[src/rtl/alu_m_execute_unit_if.sv]
// Dispatch, flush and CDB handshake bundle for the RV32M execute unit.
// master = reservation station / CDB side, slave = execute unit.
interface alu_m_execute_unit_if #(
  parameter int ROBSIZE = 8
);
  logic               i_flush;
  logic               i_alu_ex_en;
  logic [2:0]         i_alu_opcode;
  logic [31:0]        i_rs1_value;
  logic [31:0]        i_rs2_value;
  logic [ROBSIZE-1:0] i_rob_addr;
  logic               o_alu_busy;
  logic               o_cdb_req;
  logic               i_cdb_gnt;
  logic [ROBSIZE-1:0] o_cdb_rob_addr;
  logic [31:0]        o_cdb_data;

  modport master (
    output i_flush, i_alu_ex_en, i_alu_opcode,
    output i_rs1_value, i_rs2_value, i_rob_addr,
    output i_cdb_gnt,
    input  o_alu_busy, o_cdb_req,
    input  o_cdb_rob_addr, o_cdb_data
  );

  modport slave (
    input  i_flush, i_alu_ex_en, i_alu_opcode,
    input  i_rs1_value, i_rs2_value, i_rob_addr,
    input  i_cdb_gnt,
    output o_alu_busy, o_cdb_req,
    output o_cdb_rob_addr, o_cdb_data
  );
endinterface

[src/rtl/alu_m_execute_unit.sv]
// RV32M execute unit: iterative shift-add multiply, restoring divide.
// Define ALU_M_FAST_MUL_EN for a single-cycle 33x33 signed multiplier.
module alu_m_execute_unit #(
  parameter int ROBSIZE = 8
) (
  input logic               clk,
  input logic               rstn,
  alu_m_execute_unit_if.slave bus
);

`ifdef ALU_M_FAST_MUL_EN
  typedef enum logic [1:0] {IDLE, DIV, DONE} state_t;
`else
  typedef enum logic [1:0] {IDLE, MUL, DIV, DONE} state_t;
`endif

  state_t             state_q, state_d;
  logic [4:0]         cnt_q, cnt_d;
  logic [1:0]         op_q, op_d;
  logic [63:0]        acc_q, acc_d;
  logic [31:0]        opb_q, opb_d;
  logic               neg_q, neg_d;
  logic               rneg_q, rneg_d;
  logic [31:0]        data_q, data_d;
  logic [ROBSIZE-1:0] tag_q, tag_d;

  logic        is_div;
  logic        sgn1, sgn2;
  logic [31:0] mag1, mag2;
  logic        div_zero, div_ovf;
  logic [32:0] diff;
  logic [63:0] dstep;
  logic [31:0] quo, rem;

  // operand signedness, magnitudes and special-case detection
  always_comb begin
    is_div = bus.i_alu_opcode[2];
    if (is_div) begin
      sgn1 = bus.i_rs1_value[31] & ~bus.i_alu_opcode[0];
      sgn2 = bus.i_rs2_value[31] & ~bus.i_alu_opcode[0];
    end else begin
      sgn1 = bus.i_rs1_value[31] & (bus.i_alu_opcode[1:0] != 2'b11);
      sgn2 = bus.i_rs2_value[31] & ~bus.i_alu_opcode[1];
    end
    mag1 = sgn1 ? -bus.i_rs1_value : bus.i_rs1_value;
    mag2 = sgn2 ? -bus.i_rs2_value : bus.i_rs2_value;
    div_zero = (bus.i_rs2_value == 32'h0);
    div_ovf  = ~bus.i_alu_opcode[0]
             & (bus.i_rs1_value == 32'h8000_0000)
             & (bus.i_rs2_value == 32'hFFFF_FFFF);
  end

  // one restoring-division step on acc = {rem, quo}
  always_comb begin
    diff = {acc_q[63:32], acc_q[31]} - {1'b0, opb_q};
    if (!diff[32]) dstep = {diff[31:0], acc_q[30:0], 1'b1};
    else           dstep = {acc_q[62:0], 1'b0};
    rem = rneg_q ? -dstep[63:32] : dstep[63:32];
    quo = neg_q  ? -dstep[31:0]  : dstep[31:0];
  end

`ifdef ALU_M_FAST_MUL_EN
  logic signed [32:0] fa, fb;
  logic signed [65:0] fprod;
  logic               unused_fast;

  // single-cycle signed multiply on sign/zero-extended operands
  always_comb begin
    fa = {sgn1, bus.i_rs1_value};
    fb = {sgn2, bus.i_rs2_value};
    fprod = fa * fb;
    unused_fast = ^{fprod[65:64], op_q[0]};
  end
`else
  logic [32:0] sum;
  logic [63:0] mstep;
  logic [63:0] prod;

  // one shift-add step on acc = {partial, multiplier}
  always_comb begin
    sum = {1'b0, acc_q[63:32]} + {1'b0, opb_q};
    if (acc_q[0]) mstep = {sum, acc_q[31:1]};
    else          mstep = {1'b0, acc_q[63:1]};
    prod = neg_q ? -mstep : mstep;
  end
`endif

  // next-state and datapath update, flush wins over everything
  always_comb begin
    state_d = state_q;
    cnt_d   = cnt_q;
    op_d    = op_q;
    acc_d   = acc_q;
    opb_d   = opb_q;
    neg_d   = neg_q;
    rneg_d  = rneg_q;
    data_d  = data_q;
    tag_d   = tag_q;
    if (bus.i_flush) begin
      state_d = IDLE;
    end else begin
      unique case (state_q)
        IDLE: begin
          if (bus.i_alu_ex_en) begin
            op_d   = bus.i_alu_opcode[1:0];
            tag_d  = bus.i_rob_addr;
            cnt_d  = 5'd0;
            neg_d  = sgn1 ^ sgn2;
            rneg_d = sgn1;
            if (is_div) begin
              if (div_zero) begin
                data_d  = bus.i_alu_opcode[1] ? bus.i_rs1_value : 32'hFFFF_FFFF;
                state_d = DONE;
              end else if (div_ovf) begin
                data_d  = bus.i_alu_opcode[1] ? 32'h0 : 32'h8000_0000;
                state_d = DONE;
              end else begin
                acc_d   = {32'h0, mag1};
                opb_d   = mag2;
                state_d = DIV;
              end
            end else begin
`ifdef ALU_M_FAST_MUL_EN
              data_d  = (bus.i_alu_opcode[1:0] == 2'b00) ? fprod[31:0] : fprod[63:32];
              state_d = DONE;
`else
              acc_d   = {32'h0, mag2};
              opb_d   = mag1;
              state_d = MUL;
`endif
            end
          end
        end
`ifndef ALU_M_FAST_MUL_EN
        MUL: begin
          acc_d = mstep;
          cnt_d = cnt_q + 5'd1;
          if (cnt_q == 5'd31) begin
            data_d  = (op_q == 2'b00) ? prod[31:0] : prod[63:32];
            state_d = DONE;
          end
        end
`endif
        DIV: begin
          acc_d = dstep;
          cnt_d = cnt_q + 5'd1;
          if (cnt_q == 5'd31) begin
            data_d  = op_q[1] ? rem : quo;
            state_d = DONE;
          end
        end
        DONE: begin
          if (bus.i_cdb_gnt) state_d = IDLE;
        end
        default: state_d = IDLE;
      endcase
    end
  end

  // state and datapath registers
  always_ff @(posedge clk or negedge rstn) begin
    if (!rstn) begin
      state_q <= IDLE;
      cnt_q   <= '0;
      op_q    <= '0;
      acc_q   <= '0;
      opb_q   <= '0;
      neg_q   <= 1'b0;
      rneg_q  <= 1'b0;
      data_q  <= '0;
      tag_q   <= '0;
    end else begin
      state_q <= state_d;
      cnt_q   <= cnt_d;
      op_q    <= op_d;
      acc_q   <= acc_d;
      opb_q   <= opb_d;
      neg_q   <= neg_d;
      rneg_q  <= rneg_d;
      data_q  <= data_d;
      tag_q   <= tag_d;
    end
  end

  assign bus.o_alu_busy     = (state_q != IDLE);
  assign bus.o_cdb_req      = (state_q == DONE);
  assign bus.o_cdb_data     = data_q;
  assign bus.o_cdb_rob_addr = tag_q;

endmodule

[src/flat_wrapper.sv]
// flat-port wrapper written by rule: the top's interface ports become plain ports
module alu_m_execute_unit_flat 
#(
  parameter int ROBSIZE = 8
)
  (clk, rstn, bus_i_flush, bus_i_alu_ex_en, bus_i_alu_opcode, bus_i_rs1_value, bus_i_rs2_value, bus_i_rob_addr, bus_i_cdb_gnt, bus_o_alu_busy, bus_o_cdb_req, bus_o_cdb_rob_addr, bus_o_cdb_data);
  alu_m_execute_unit_if #(.ROBSIZE(ROBSIZE)) bus_i ();
  input logic clk;
  input logic rstn;
  input wire logic [$bits(bus_i.i_flush)-1:0] bus_i_flush;
  input wire logic [$bits(bus_i.i_alu_ex_en)-1:0] bus_i_alu_ex_en;
  input wire logic [$bits(bus_i.i_alu_opcode)-1:0] bus_i_alu_opcode;
  input wire logic [$bits(bus_i.i_rs1_value)-1:0] bus_i_rs1_value;
  input wire logic [$bits(bus_i.i_rs2_value)-1:0] bus_i_rs2_value;
  input wire logic [$bits(bus_i.i_rob_addr)-1:0] bus_i_rob_addr;
  input wire logic [$bits(bus_i.i_cdb_gnt)-1:0] bus_i_cdb_gnt;
  output wire logic [$bits(bus_i.o_alu_busy)-1:0] bus_o_alu_busy;
  output wire logic [$bits(bus_i.o_cdb_req)-1:0] bus_o_cdb_req;
  output wire logic [$bits(bus_i.o_cdb_rob_addr)-1:0] bus_o_cdb_rob_addr;
  output wire logic [$bits(bus_i.o_cdb_data)-1:0] bus_o_cdb_data;
  assign bus_i.i_flush = bus_i_flush;
  assign bus_i.i_alu_ex_en = bus_i_alu_ex_en;
  assign bus_i.i_alu_opcode = bus_i_alu_opcode;
  assign bus_i.i_rs1_value = bus_i_rs1_value;
  assign bus_i.i_rs2_value = bus_i_rs2_value;
  assign bus_i.i_rob_addr = bus_i_rob_addr;
  assign bus_i.i_cdb_gnt = bus_i_cdb_gnt;
  assign bus_o_alu_busy = bus_i.o_alu_busy;
  assign bus_o_cdb_req = bus_i.o_cdb_req;
  assign bus_o_cdb_rob_addr = bus_i.o_cdb_rob_addr;
  assign bus_o_cdb_data = bus_i.o_cdb_data;
  alu_m_execute_unit #(.ROBSIZE(ROBSIZE)) u_core (.clk(clk), .rstn(rstn), .bus(bus_i));
endmodule
[config.mk]
export PLATFORM = asap7
export DESIGN_NAME = alu_m_execute_unit_flat
export DESIGN_NICKNAME = d
export VERILOG_FILES = /design/src/rtl/alu_m_execute_unit_if.sv /design/src/rtl/alu_m_execute_unit.sv /design/src/flat_wrapper.sv
export SDC_FILE = /design/constraint.sdc
export NUM_CORES = 1
export LEC_CHECK = 0
export BUFFER_PORTS_ARGS = -buffer_cell BUFx4_ASAP7_75t_R
export CORE_MARGIN = 0.75
export CORE_UTILIZATION = 25
export CORNER = TC
export CTS_BUF_LIST = BUFx8_ASAP7_75t_R
export DETAILED_ROUTE_END_ITERATION = 16
export PLACE_DENSITY = 0.39
export SLEW_MARGIN = 10
export SYNTH_ARGS = -nofsm -noshare
export SYNTH_HDL_FRONTEND = slang
export SYNTH_SLANG_ARGS = --single-unit
[constraint.sdc]
# times in ps, capacitances in fF
create_clock -name clk -period 1781 [get_ports clk]
set_input_delay 356.2 -clock clk [delete_from_list [all_inputs] [get_ports clk]]
set_output_delay 356.2 -clock clk [all_outputs]
set_load 0.5 [all_outputs]
; Yosys cells after proc, flatten, opt, wreduce, memory -nomap -nowiden
; Cells that the tools add are included.
; Widths: inputs -> output; s select.
[classes]
add_sub_neg = 8
reduce_logical = 13
n_mul = 0
bitwise = 10
magnitude_cmp = 0
shifts = 0
n_mux = 38
n_eq_ne = 19
div_mod_pow = 0
[op_table]
columns = cell, n
row1 = $mux 32, 17
row2 = $mux 64, 7
row3 = $pmux 64 s3, 1
row4 = $neg 32->32, 4
row5 = $pmux 32 s3, 1
row6 = $eq 32x32->1 const B, 2
row7 = $neg 64->64, 1
row8 = $add 32x32->33, 1
row9 = $sub 33x32->33, 1
row10 = $logic_not 32->1, 1
row11 = $mux 2, 6
row12 = $ne 3x3->1 const B, 4
row13 = $ne 2x2->1 const B, 5
row14 = $pmux 5 s2, 1
row15 = $reduce_and 5->1, 2
row16 = $reduce_and 3->1, 3
row17 = $reduce_and 7->1, 1
row18 = $and 1x1->1, 6
row19 = $ne 3x1->1 const B, 2
row20 = $pmux 2 s3, 1
row21 = $add 5x1->5 const B, 1
row22 = $eq 5x5->1 const B, 1
row23 = $mux 5, 1
row24 = $eq 2x2->1 const B, 2
row25 = other kinds (9), 16
[word_totals]
reg_bits = 147
mem_count = 0
input_bits = 80
latch_bits = 0
out_inout_bits = 42
romBits = 0
wordCells = 97
ram_bits = 0

; Logic depth before layout (Yosys ltp)
; Gate-level depths: netlist of the first run.
[depth]
ltp_word = 9
depth_mapped = 20
depth_no_buf = 16

; Worst setup path before layout of the first run
; No wires, ideal clock.
[synth_path]
kind = in2reg
from = input port bus_i_rs1_value[4]
to = register u_core.acc_q[1]
t_arrival_ps = 912.6
path_slack_ps = 842.6
setup_ps = 25.8
path_stages = 15
n_path_buf = 2
required_time_ps = 1755.2
cell_sequence = OR5x1 > OR4x1 > OR4x1 > OR5x1 > OR4x1 > OR4x1 > OR4x1 > OR3x1 > OAI22x1 > NAND2x2 > OA21x2 > BUFx3 > BUFx3 > OA211x2 > AOI21x1
[synth_via]
elab_chain_cells = 5
[synth_rtl]
columns = item, line_no
row1 = from (decl), flat_wrapper.sv:13  ; input wire logic [$bits(bus_i.i_rs1_value)-1:0] bus_i_rs1_value;
row2 = $eq 32x32->1, alu_m_execute_unit.sv:49  ; & (bus.i_rs1_value == 32'h8000_0000)
row3 = $and 1x1->1, alu_m_execute_unit.sv:49
row4 = $and 1x1->1, alu_m_execute_unit.sv:50  ; & (bus.i_rs2_value == 32'hFFFF_FFFF);
row5 = $ne 3x3->1 (no line), -
row6 = $reduce_and 5->1 (no line), -
row7 = to (signal assigned), alu_m_execute_unit.sv:166  ; acc_q <= '0;
row8 = to (signal assigned), alu_m_execute_unit.sv:176  ; acc_q <= acc_d;
row9 = to (decl), alu_m_execute_unit.sv:20  ; logic [63:0] acc_q, acc_d;
; No other way between the ends.
; A chain may end at the register's enable or synchronous reset.

; Worst setup path after layout of the first run
[layout_path]
from = input port bus_i_rs1_value[0]
to = register u_core.acc_q[54]
; The elaborated chain is that of the path after synthesis.

==> summary.md, run 1 <==
| Metric | Value |
|---|---|
| Outcome | finished, final reports clean |
| Worst-Skew Late Latency | 73 ps |
| Slew Limit Fails | 0 |
| Placer congestion estimate | approximately 0.6 |
| Starting density of the core | 25.1% |
| Max-cap viol count | 0 |
| Drt first pass iters | 4 |
| Total die area | ~0.0014 mm² |
| TritonCTS clock tree | built |
| Count leader, synth | BUFx2 |
| Number of buffers added on ports | 121 |
| Final Non-Filler Cells | 3182 |
| R2R depth | 18 |
| Num CTS Buffers | 17 |
| Cts-stage hold buffer count | 0 |
| Worst hold slack | roughly 57 ps |
| Element type at the critical path end | flip-flop |
| Max Freq | between 0.9 and 1 GHz |
| # H-tree levels | 4 |
| M4 wire length | between 900 and 1000 µm |
| Hpwl dp | around 10000 µm |
| Flop-to-flop setup slack | 916 ps |
| Setup Crit Path Kind | input port to flip-flop |
| Fin crit period | roughly 1000 ps |
| Via count | about 29000 |
| Remaining antenna violation count | 0 |
| Setup TNS | 0 ps |
| Diodes inserted | 0 |
| Nets@finish | 2915 |
| Die height | 37.8 µm |
| Routed WL per cell | 4.02 µm |
| Critical Path AT | 1080 ps |
| Iteration-0 DRC Markers | 755 |
| Layout filler cell count | 6134 |
| Synthesis Warnings | 1 |
| Post-CTS sizing | 0 |
| Share of cells above drive strength 1 | between 40 and 50% |
| Vias/cell | 9.09 |
| Unique cell type count in the Yosys netlist | 41 |
| Worst hold endpoint | u_core.bus.o_cdb_data[19] |
| DP Area | around 340 µm² |
| Die X | 37.8 µm |
| Hold path depth | 1 |
| CTS root buf | BUFx8 |
| Vias in the first global route | 24300 |
| WL final | 12800 µm |
| First-pass GRT wire length | 17500 µm |
| Clock Skew | 6.06 ps |
| Sequential element share of the synthesized area | 17.0% |
| Synth top area cells | DFFASRHQNx1 17%, XNOR2x2 9.4%, OA21x2 6.6% |
| Period utilization | 58.1% |
| Cell accounting for the most synthesized area | DFFASRHQNx1 |
| Post-synth top area share | 17.0% |
| M2 wire length | 5340 µm |
| CP Max Fanout | 57 |
| I/O pin count | 122 |
| Hold Fails Final Rpt | 0 |
| Row count | 134 |
| Top sig layer | M6 |
| Synth Flop Type | DFFASRHQNx1 |
| Grt total ovfl | 0 |
| RSZ-0062 raised after global routing | false |
| Slew @ Worst Pin | 273 ps |
| Post-synth ARST share | between 90% and 100% |
| Pin count of the biggest net entering global routing | 79 |
| Drt drc | 0 |
| Mapped cell area | ~330 µm² |
| Post CTS Setup Buffer Count | 0 |
| Final Instance Area | 348 µm² |
| Post-synth top cells | 224 x BUFx2, 220 x AO21x1, 211 x OA21x2, 193 x XNOR2x2, 182 x AND2x2 |
| Synth Area per Inst | ~0.12 µm² |
| Relative slew slack | 14.7% |
| Clock Path Buffers | 2 |
| CP required | 1826 ps |
| Area growth syn-to-layout | 5.83% |
| FF-to-FF Start | u_core.opb_q[0] |
| Synthesized flop and latch total | 147 |
| Hold Crit Class | flip-flop to flip-flop |
| Clk slew on worst S/H paths | 17 ps |
| Cell count after placement | 3148 |
| Setup Viol. Count Final | 0 |
| M3 WL | 6330 µm |
| GRT Resource Usage Total | 10.4% |
| Hold path startpoint | u_core.bus.o_cdb_data[19] |
| # clock sinks | 147 |
| Mapped Cells | 2750 |
| Crit start category | input port |
| Total core area | roughly 0.0013 mm² |
| R2r endpoint | u_core.bus.o_cdb_data[29] |
==> placed cells by master (no fill, tap or decap), types with 5 or more instances in the layout <==
master,instances
OR3x1,115
OR2x2,67
NAND2x1,177
XNOR2x2,193
TIEHIx1,147
AOI22x1,18
AO211x2,9
BUFx4,121
AOI21x1,74
INVx1,169
OA211x2,158
OR5x1,16
NOR2x1,86
AO22x1,24
AO21x1,219
DFFASRHQNx1,147
MAJx2,27
AO221x1,47
AND4x1,100
AOI221x1,12
AO31x2,12
BUFx6f,5
OA21x2,211
AND3x1,90
AOI211x1,30
OA31x2,7
XOR2x2,81
OA22x2,38
OAI21x1,62
NAND3x1,10
OR4x1,46
BUFx8,17
BUFx3,20
OAI22x1,15
AND5x1,31
NOR3x1,23
AND2x2,182
AO32x1,16
==> worst max path at each step <==
stage | startpoint | end | slack, ps | cells after the start
global placement | bus_i_rs1_value[3] | u_core.bus.o_cdb_data[28] | 710 | 16
global route | bus_i_rs1_value[0] | u_core.acc_q[53] | 743 | 15
detailed placement | bus_i_rs1_value[0] | u_core.acc_q[54] | 705 | 15
CTS | bus_i_rs1_value[0] | u_core.acc_q[54] | 784 | 15
floorplan | bus_i_rs1_value[4] | u_core.acc_q[1] | 843 | 15
finish | bus_i_rs1_value[0] | u_core.acc_q[54] | 747 | 15
==> registers in the layout, indices dropped and copies added (netlist names) <==
signal and cells:
u_core.bus.o_cdb_rob_addr 8, u_core.cnt_q 5, u_core.neg_q 1, u_core.opb_q 32
u_core.acc_q 64, u_core.state_q 2, u_core.bus.o_cdb_data 32, u_core.rneg_q 1
u_core.op_q 2
==> routing by layer <==
| layer | track usage [%] | vias to the layer above |
|---|---|---|
| M1 | - | 10000 |
| M2 | 25.2 | 17100 |
| M3 | 21.5 | 1710 |
| M4 | 2.37 | 143 |
| M5 | 1.31 | 5 |
| M6 | 0 | 0 |
| M7 | 0 | - |
==> final cells by class <==
cell class / instances / area, µm² / area share [%]
clock buffers: 17 / 2.97 / 0.855
clock inverters: 15 / 1.14 / 0.327
inverters: 168 / 7.36 / 2.12
multi-input cells: 2204 / 249 / 71.5
flip-flops and latches: 147 / 55.7 / 16.0
well taps: 336 / 9.80 / 2.82
tie cells: 147 / 6.43 / 1.85
repair buffers: 148 / 15.7 / 4.52
==> worst max-delay path, cell delays in order <==
cell and delay (ps):
BUFx4 28, OR5x1 52, OR4x1 56, OR4x1 54, OR5x1 57, OR4x1 49
OR4x1 51, OR4x1 49, OR3x1 43, OAI22x1 27, NAND2x2 26, OA21x2 31
BUFx3 52, OA211x2 89, AOI21x1 14
==> logic make-up after synthesis <==
| logic type | synth area share, % |
|---|---|
| other | 0.0133 |
| flip-flops | 17.0 |
| AND/OR/NAND/NOR | 26.9 |
| adder cells (fa/ha/maj) | 1.20 |
| AO/OA/AOI/OAI | 34.1 |
| XOR/XNOR | 13.4 |
| buffers and inverters | 7.38 |
==> through the flow <==
| stage | setup slack, ps | util (%) |
|---|---|---|
| floorplan | 843 | - |
| finish | 747 | 26.5 |
| detailed placement | 705 | 26.1 |
| global placement | 710 | 26.1 |
| global route | 743 | 26.5 |
| CTS | 784 | 26.5 |
Power of run 1 is left out: the tool's default activity adds up to more than one toggle a clock period on the data nets, which glitch-free logic cannot reach.
==> run 2, diff against run 1 <==
- ABC_AREA: unset -> 1
- clock period: 1781 -> 1035 ps (I/O delays scaled with it)
==> run 2 against run 1 <==
  * Wire length rose by 0.31%
  * First-iteration DRC count fell by 41%
  * Synthesized cell count rose by 15%
  * Critical path depth rose by 4
  * Cell count rose by 14%
  * Via count fell by 3.6%
  * Setup slack got worse by 540 ps
  * Global-route usage fell by 0.26 points
  * Register-to-register slack got worse by 710 ps
  * Non-clock buffer count fell by 1
  * Clock skew rose by 0.92 ps
  * Core utilization rose by 0.25 points
  * Highest routed layer is now M5
==> summary.md, run 2 <==
| Metric | Value |
|---|---|
| Placer congestion estimate | 0.611 (+1.2%) |
| Hold Crit Class | flip-flop to flip-flop |
| TritonCTS clock tree | built |
| Mapped cell area | 346 µm² (+5.3%) |
| Clk slew on worst S/H paths | 22 ps (+4 ps) |
| Post-CTS sizing | 0 (unchanged) |
| Relative slew slack | 16.3% (+1.6 points) |
| # H-tree levels | 4 (unchanged) |
| Cells along the critical path | INVx1, NOR2x1, FAx1, INVx1, NOR2x1, OAI21x1, OAI21x1, NAND2x1, AOI21x1, OAI21x1, NAND2x2, AO21x1, BUFx3, INVx2, OA21x2, OR3x1, OAI21x1, AOI21x1, AOI21x1 |
| Number of buffers added on ports | 121 (unchanged) |
| Crit path max-delay family | compound AO/OA/AOI/OAI gates |
| Max Freq | 1.21 GHz |
| Cell accounting for the most synthesized area | DFFASRHQNx1 |
| Setup Crit Path Kind | flip-flop to flip-flop |
| Count leader, synth | NOR2x1 |
| Setup TNS | 0 ps (unchanged) |
| Crit. path cell count | 19 (+4) |
| Mapped Cells | 3149 (+15%) |
| Post-synth top area share | 16.1% (-0.85 points) |
| Synth Flop Type | DFFASRHQNx1 |
| Layout filler cell count | 6846 (+12%) |
| Largest Register | u_core.acc_q |
| Commonest non-fill, non-tap cell in the layout | NOR2x1 |
| CP max-delay cell | NAND2x2 |
| R2R depth | 19 (+1) |
| Post-synth ARST share | 100% (unchanged) |
| Post-synth top cells | 430 x NOR2x1, 391 x INVx1, 354 x NAND2x1, 311 x AO21x1, 278 x AOI21x1 |
| Post CTS Setup Buffer Count | 0 (unchanged) |
| Cell count after placement | 3604 (+14%) |
| Unique cell type count in the Yosys netlist | 41 (unchanged) |
| Vias/cell | 7.67 (-16%) |
| Synthesis Warnings | 1 (unchanged) |
| Nets@finish | 3362 (+15%) |
| Hpwl dp | 10800 µm (+6.9%) |
| Remaining antenna violation count | 0 (unchanged) |
| FF-to-FF Start | u_core.acc_q[31] |
| Max-cap viol count | 0 (unchanged) |
| Hold path startpoint | u_core.bus.o_cdb_data[1] |
| Vias in the first global route | 23900 (-1.7%) |
| Die X | 38.7 µm (+2.5%) |
| Slew Limit Fails | 0 (unchanged) |
| Synth top area cells | DFFASRHQNx1 16%, NOR2x1 11%, AOI21x1 9.4% |
| Diodes inserted | 0 (unchanged) |
| Commonest cells after routing, fill and taps aside | 430 x NOR2x1, 386 x INVx1, 354 x NAND2x1, 310 x AO21x1, 278 x AOI21x1 |
| Element type at the critical path end | flip-flop |
| # clock sinks | 147 (unchanged) |
| Pin count of the biggest net entering global routing | 78 (-1.3%) |
| Slew @ Worst Pin | 268 ps (-5.07 ps) |
| Die height | 38.7 µm (+2.5%) |
| Synth Area per Inst | 0.110 µm² (-8.1%) |
| Drt first pass iters | 4 (unchanged) |
| CP Launch Point | u_core.acc_q[31] |
| Core Util, Final | 26.8% (+0.25 points) |
| GRT Resource Usage Total | 10.2% (-0.26 points) |
| Total core area | 0.00137 mm² (+4.8%) |
| WL final | 12800 µm (+0.31%) |
| Grt total ovfl | 0 (unchanged) |
| Clock Path Buffers | 2 (unchanged) |
| Starting density of the core | 25.2% (+0.10 points) |
| Hold path depth | 1 (unchanged) |
| Hold Fails Final Rpt | 0 (unchanged) |
| Period utilization | 80.0% |
| Final Non-Filler Cells | 3636 (+14%) |
| Total die area | 0.00150 mm² (+5.0%) |
| Max incr delay on CP | 127 ps (+38 ps) |
| Worst-Skew Late Latency | 75 ps (+2 ps) |
| CP Max Fanout | 33 (-42%) |
| Cts-stage hold buffer count | 0 (unchanged) |
| Row count | 137 (+2.2%) |
| CP required | 1090 ps (-736 ps) |
| Share of cells above drive strength 1 | 22.8% (-18 points) |
| Critical Path AT | 883 ps (-197 ps) |
| Routed WL per cell | 3.53 µm (-12%) |
| Max FFs per register | 64 (unchanged) |
| I/O pin count | 122 (unchanged) |
| Synthesized flop and latch total | 147 (unchanged) |
| Num CTS Buffers | 17 (unchanged) |
| RSZ-0062 raised after global routing | false |
| Clock Skew | 6.98 ps (+0.923 ps) |
| Area growth syn-to-layout | 6.37% |
| Crit start category | flip-flop |
| Iteration-0 DRC Markers | 449 (-41%) |
| Outcome | finished, final reports clean |
| Via count | 27900 (-3.6%) |
| CTS root buf | BUFx8 |
| Fin crit period | 828 ps |
| Critical path buffers and inverters | 4 (+2) |
| Cell mode on critical path | OAI21x1 |
| Drt drc | 0 (unchanged) |
| Setup Viol. Count Final | 0 (unchanged) |
| First-pass GRT wire length | 17500 µm (-0.44%) |
| Sequential element share of the synthesized area | 16.1% (-0.85 points) |
## run 2: cell count changes after synthesis, moves of 115 or more
cell,delta
OA21x2,-141
AOI21x1,+204
XNOR2x2,-149
NOR2x1,+344
BUFx2,-115
NAND2x1,+177
INVx1,+223
OAI21x1,+176
OA211x2,-144
## run 2: final timing paths
path	end	slack, ps
max in group asynchronous	u_core.bus.o_cdb_data[22]	718
min in group asynchronous	u_core.opb_q[19]	152
setup reg to reg	u_core.bus.o_cdb_data[5]	207
hold / removal	u_core.bus.o_cdb_data[1]	58
setup / recovery	u_core.bus.o_cdb_data[5]	207
hold reg to reg	u_core.bus.o_cdb_data[1]	58
## run 2: per-layer routing
metal	global-route usage (%)	wire, µm	vias to the layer above
M3	20.8	6310	1096
M7	0	0	-
M6	0	0	0
M4	2.17	728	107
M5	1.08	114	0
M2	25.1	5660	16400
M1	-	-	10300
## run 2: kinds of logic (layout without fill, tap and decap cells)
kind of cell             after synthesis  count (layout)  share of synthesized area [%]
AO/OA/AOI/OAI                        998             998                           31.3
XOR/XNOR                             234             234                           10.9
adder cells (fa/ha/maj)                6               6                          0.270
buffers and inverters                581             579                           9.65
flip-flops                           147             147                           16.1
other                                  1             147                         0.0126
AND/OR/NAND/NOR                     1182            1182                           31.8
## run 2: layout make-up
cell class                 instances  area [µm²]  share of cell area (%)
multi-input combinational       2420         257                    69.8
inverter                         400        17.7                    4.82
tie                              147        6.43                    1.75
timing repair buffer             147        14.9                    4.05
sequential                       147        55.7                    15.1
clock buffer                      17        2.97                   0.809
clock inverter                    15        3.41                   0.927
tap                              343        10.0                    2.72
## run 2: per-stage QoR
step / setup slack (ps) / hold slack (ps) / area, µm²
after detailed placement: 214 / 59.0 / 361
final: 207 / 57.8 / 368
after floorplan: 369 / 54.8 / 352
after CTS: 225 / 58.6 / 368
after global routing: 185 / 60.4 / 368
after global placement: 216 / 58.5 / 361
Power of run 2 is left out for the same reason.
==> run 3, diff against run 2 <==
- clock period: 1035 -> 830 ps (I/O delays scaled with it)
==> run 3 against run 2 <==
  * Clock skew fell by 0.67 ps
  * Critical path type unchanged
  * First-iteration DRC count decreased by 5.8%
  * Setup slack lost 100 ps
  * Non-clock buffer count grew 10
  * Global-route usage up 0.063 points
==> summary.md, run 3 (synthesis gave the netlist of run 2 again) <==
| Metric | Value |
|---|---|
| Via count | 28000 (+0.49%) |
| Nets@finish | 3372 (+0.30%) |
| Share of cells above drive strength 1 | 23.0% (+0.20 points) |
| Num CTS Buffers | 17 (unchanged) |
| Max-cap viol count | 0 (unchanged) |
| Die height | 38.7 µm (unchanged) |
| GRT Resource Usage Total | 10.2% (+0.063 points) |
| Multi-input gate area | 257 µm² (unchanged) |
| Remaining antenna violation count | 0 (unchanged) |
| Starting density of the core | 25.2% (unchanged) |
| Post CTS Setup Buffer Count | 0 (unchanged) |
| FF-to-FF Start | u_core.acc_q[31] |
| Critical path buffers and inverters | 2 (-2) |
| Vias in the first global route | 24100 (+0.53%) |
| Clock Path Buffers | 2 (unchanged) |
| # clock sinks | 147 (unchanged) |
| CTS root buf | BUFx8 |
| Setup Crit Path Kind | flip-flop to flip-flop |
| Drt drc | 0 (unchanged) |
| Cell mode on critical path | OAI21x1 |
| Clock Skew | 6.31 ps (-0.668 ps) |
| Hpwl dp | 10800 µm (-0.20%) |
| Total die area | 0.00150 mm² (unchanged) |
| CP max-delay cell | DFFASRHQNx1 |
| CP required | 884 ps (-206 ps) |
| # H-tree levels | 4 (unchanged) |
| Setup Viol. Count Final | 0 (unchanged) |
| Area growth syn-to-layout | 6.41% (about the same) |
| Drt first pass iters | 5 (+1) |
| WL final | 12900 µm (+0.26%) |
| Diodes inserted | 0 (unchanged) |
| Hold path depth | 1 (unchanged) |
| Grt total ovfl | 0 (unchanged) |
| Total core area | 0.00137 mm² (unchanged) |
| Commonest non-fill, non-tap cell in the layout | NOR2x1 |
| I/O pin count | 122 (unchanged) |
| Slew @ Worst Pin | 270 ps (+2.68 ps) |
| CP Max Fanout | 17 (-48%) |
| Hold path startpoint | u_core.bus.o_cdb_data[1] |
| Commonest cells after routing, fill and taps aside | 430 x NOR2x1, 387 x INVx1, 354 x NAND2x1, 310 x AO21x1, 278 x AOI21x1 |
| Relative slew slack | 15.5% (-0.84 points) |
| Critical Path AT | 778 ps (-104 ps) |
| Hold Fails Final Rpt | 0 (unchanged) |
| Slew Limit Fails | 0 (unchanged) |
| Die X | 38.7 µm (unchanged) |
| Row count | 137 (unchanged) |
| Hold Crit Class | flip-flop to flip-flop |
| Crit start category | flip-flop |
| Pin count of the biggest net entering global routing | 83 (+6.4%) |
| Element type at the critical path end | flip-flop |
| Period utilization | 87.3% (+7.4 points) |
| Cells along the critical path | INVx1, NOR2x1, FAx1, INVx1, NOR2x1, OAI21x1, OAI21x1, AOI21x1, OAI21x1, NAND2x2, NAND2x2, NAND2x1, NAND2x1, NOR2x2, NAND2x1, NOR2x2, AOI21x1, NOR2x1, XOR2x2, OAI21x1, AOI21x1 |
| CP Launch Point | u_core.acc_q[31] |
| R2R depth | 21 (+2) |
| Outcome | finished, final reports clean |
| Placer congestion estimate | 0.603 (-1.4%) |
| Setup TNS | 0 ps (unchanged) |
| Max Freq | 1.38 GHz (+14%) |
| Iteration-0 DRC Markers | 423 (-5.8%) |
| Clk slew on worst S/H paths | 18 ps (-3 ps) |
| RSZ-0062 raised after global routing | false |
| Max FFs per register | 64 (unchanged) |
| Routed WL per cell | 3.52 µm (about the same) |
| Reg area | 55.7 µm² (unchanged) |
| R2r endpoint | u_core.bus.o_cdb_data[19] |
| Worst-Skew Late Latency | 75 ps (about the same) |
| Max incr delay on CP | 83 ps (-44 ps) |
| Worst hold endpoint | u_core.bus.o_cdb_data[1] |
| Fin crit period | 725 ps (-103 ps) |
| Crit path max-delay family | simple AND/OR/NAND/NOR gates |
| Post-CTS sizing | 0 (unchanged) |
| Cts-stage hold buffer count | 0 (unchanged) |
| TritonCTS clock tree | built |
| Flop-to-flop setup slack | 105 ps (-102 ps) |
| Number of buffers added on ports | 121 (unchanged) |
| First-pass GRT wire length | 17600 µm (+0.56%) |
| Layout filler cell count | 6865 (+0.28%) |
| Vias/cell | 7.69 (+0.22%) |
| Largest Register | u_core.acc_q |
run 3: cell count changes in the layout (fill, tap and decap cells not counted), moves of 2 or more:
cell,change
INVx8,-2
CKINVDCx8,-3
CKINVDCx5p33,-3
BUFx6f,+3
BUFx3,+5
INVx3,+3
run 3: worst max path at each step:
stage | cells after the start | end | slack (ps)
after floorplan | 18 | u_core.bus.o_cdb_data[1] | 205
after global placement | 17 | u_core.bus.o_cdb_data[28] | 86
after detailed placement | 17 | u_core.bus.o_cdb_data[15] | 89
after CTS | 21 | u_core.bus.o_cdb_data[19] | 112
after global routing | 21 | u_core.bus.o_cdb_data[19] | 68
final | 21 | u_core.bus.o_cdb_data[19] | 105
run 3: per-stage QoR:
| step | worst slack [ps] | area, µm² | hold slack, ps | instances | util (%) |
|---|---|---|---|---|---|
| 6_report | 105 | 368 | 58.4 | 3646 | 26.8 |
| 3_3_place_gp | 86.5 | 362 | 58.9 | 3612 | 26.4 |
| 2_1_floorplan | 205 | 352 | 54.8 | 3295 | - |
| 3_5_place_dp | 89.0 | 362 | 60.2 | 3612 | 26.4 |
| 4_1_cts | 112 | 367 | 59.8 | 3644 | 26.7 |
| 5_1_grt | 67.7 | 368 | 62.1 | 3646 | 26.8 |
run 3: metal layers:
| metal | up-vias | wire length [µm] | global-route usage, % |
|---|---|---|---|
| M5 | 0 | 137 | 1.18 |
| M1 | 10300 | - | - |
| M6 | 0 | 0 | 0 |
| M2 | 16500 | 5750 | 25.5 |
| M4 | 105 | 679 | 2.18 |
| M7 | - | 0 | 0 |
| M3 | 1076 | 6290 | 20.6 |
run 3: area by class of cell:
| class | instances | share of cell area, % |
|---|---|---|
| tap | 343 | 2.72 |
| clock inverter | 14 | 0.468 |
| sequential | 147 | 15.1 |
| inverter | 400 | 4.82 |
| multi-input combinational | 2420 | 69.8 |
| timing repair buffer | 157 | 4.50 |
| tie | 147 | 1.75 |
| clock buffer | 18 | 0.856 |
Power of run 3 is left out for the same reason.
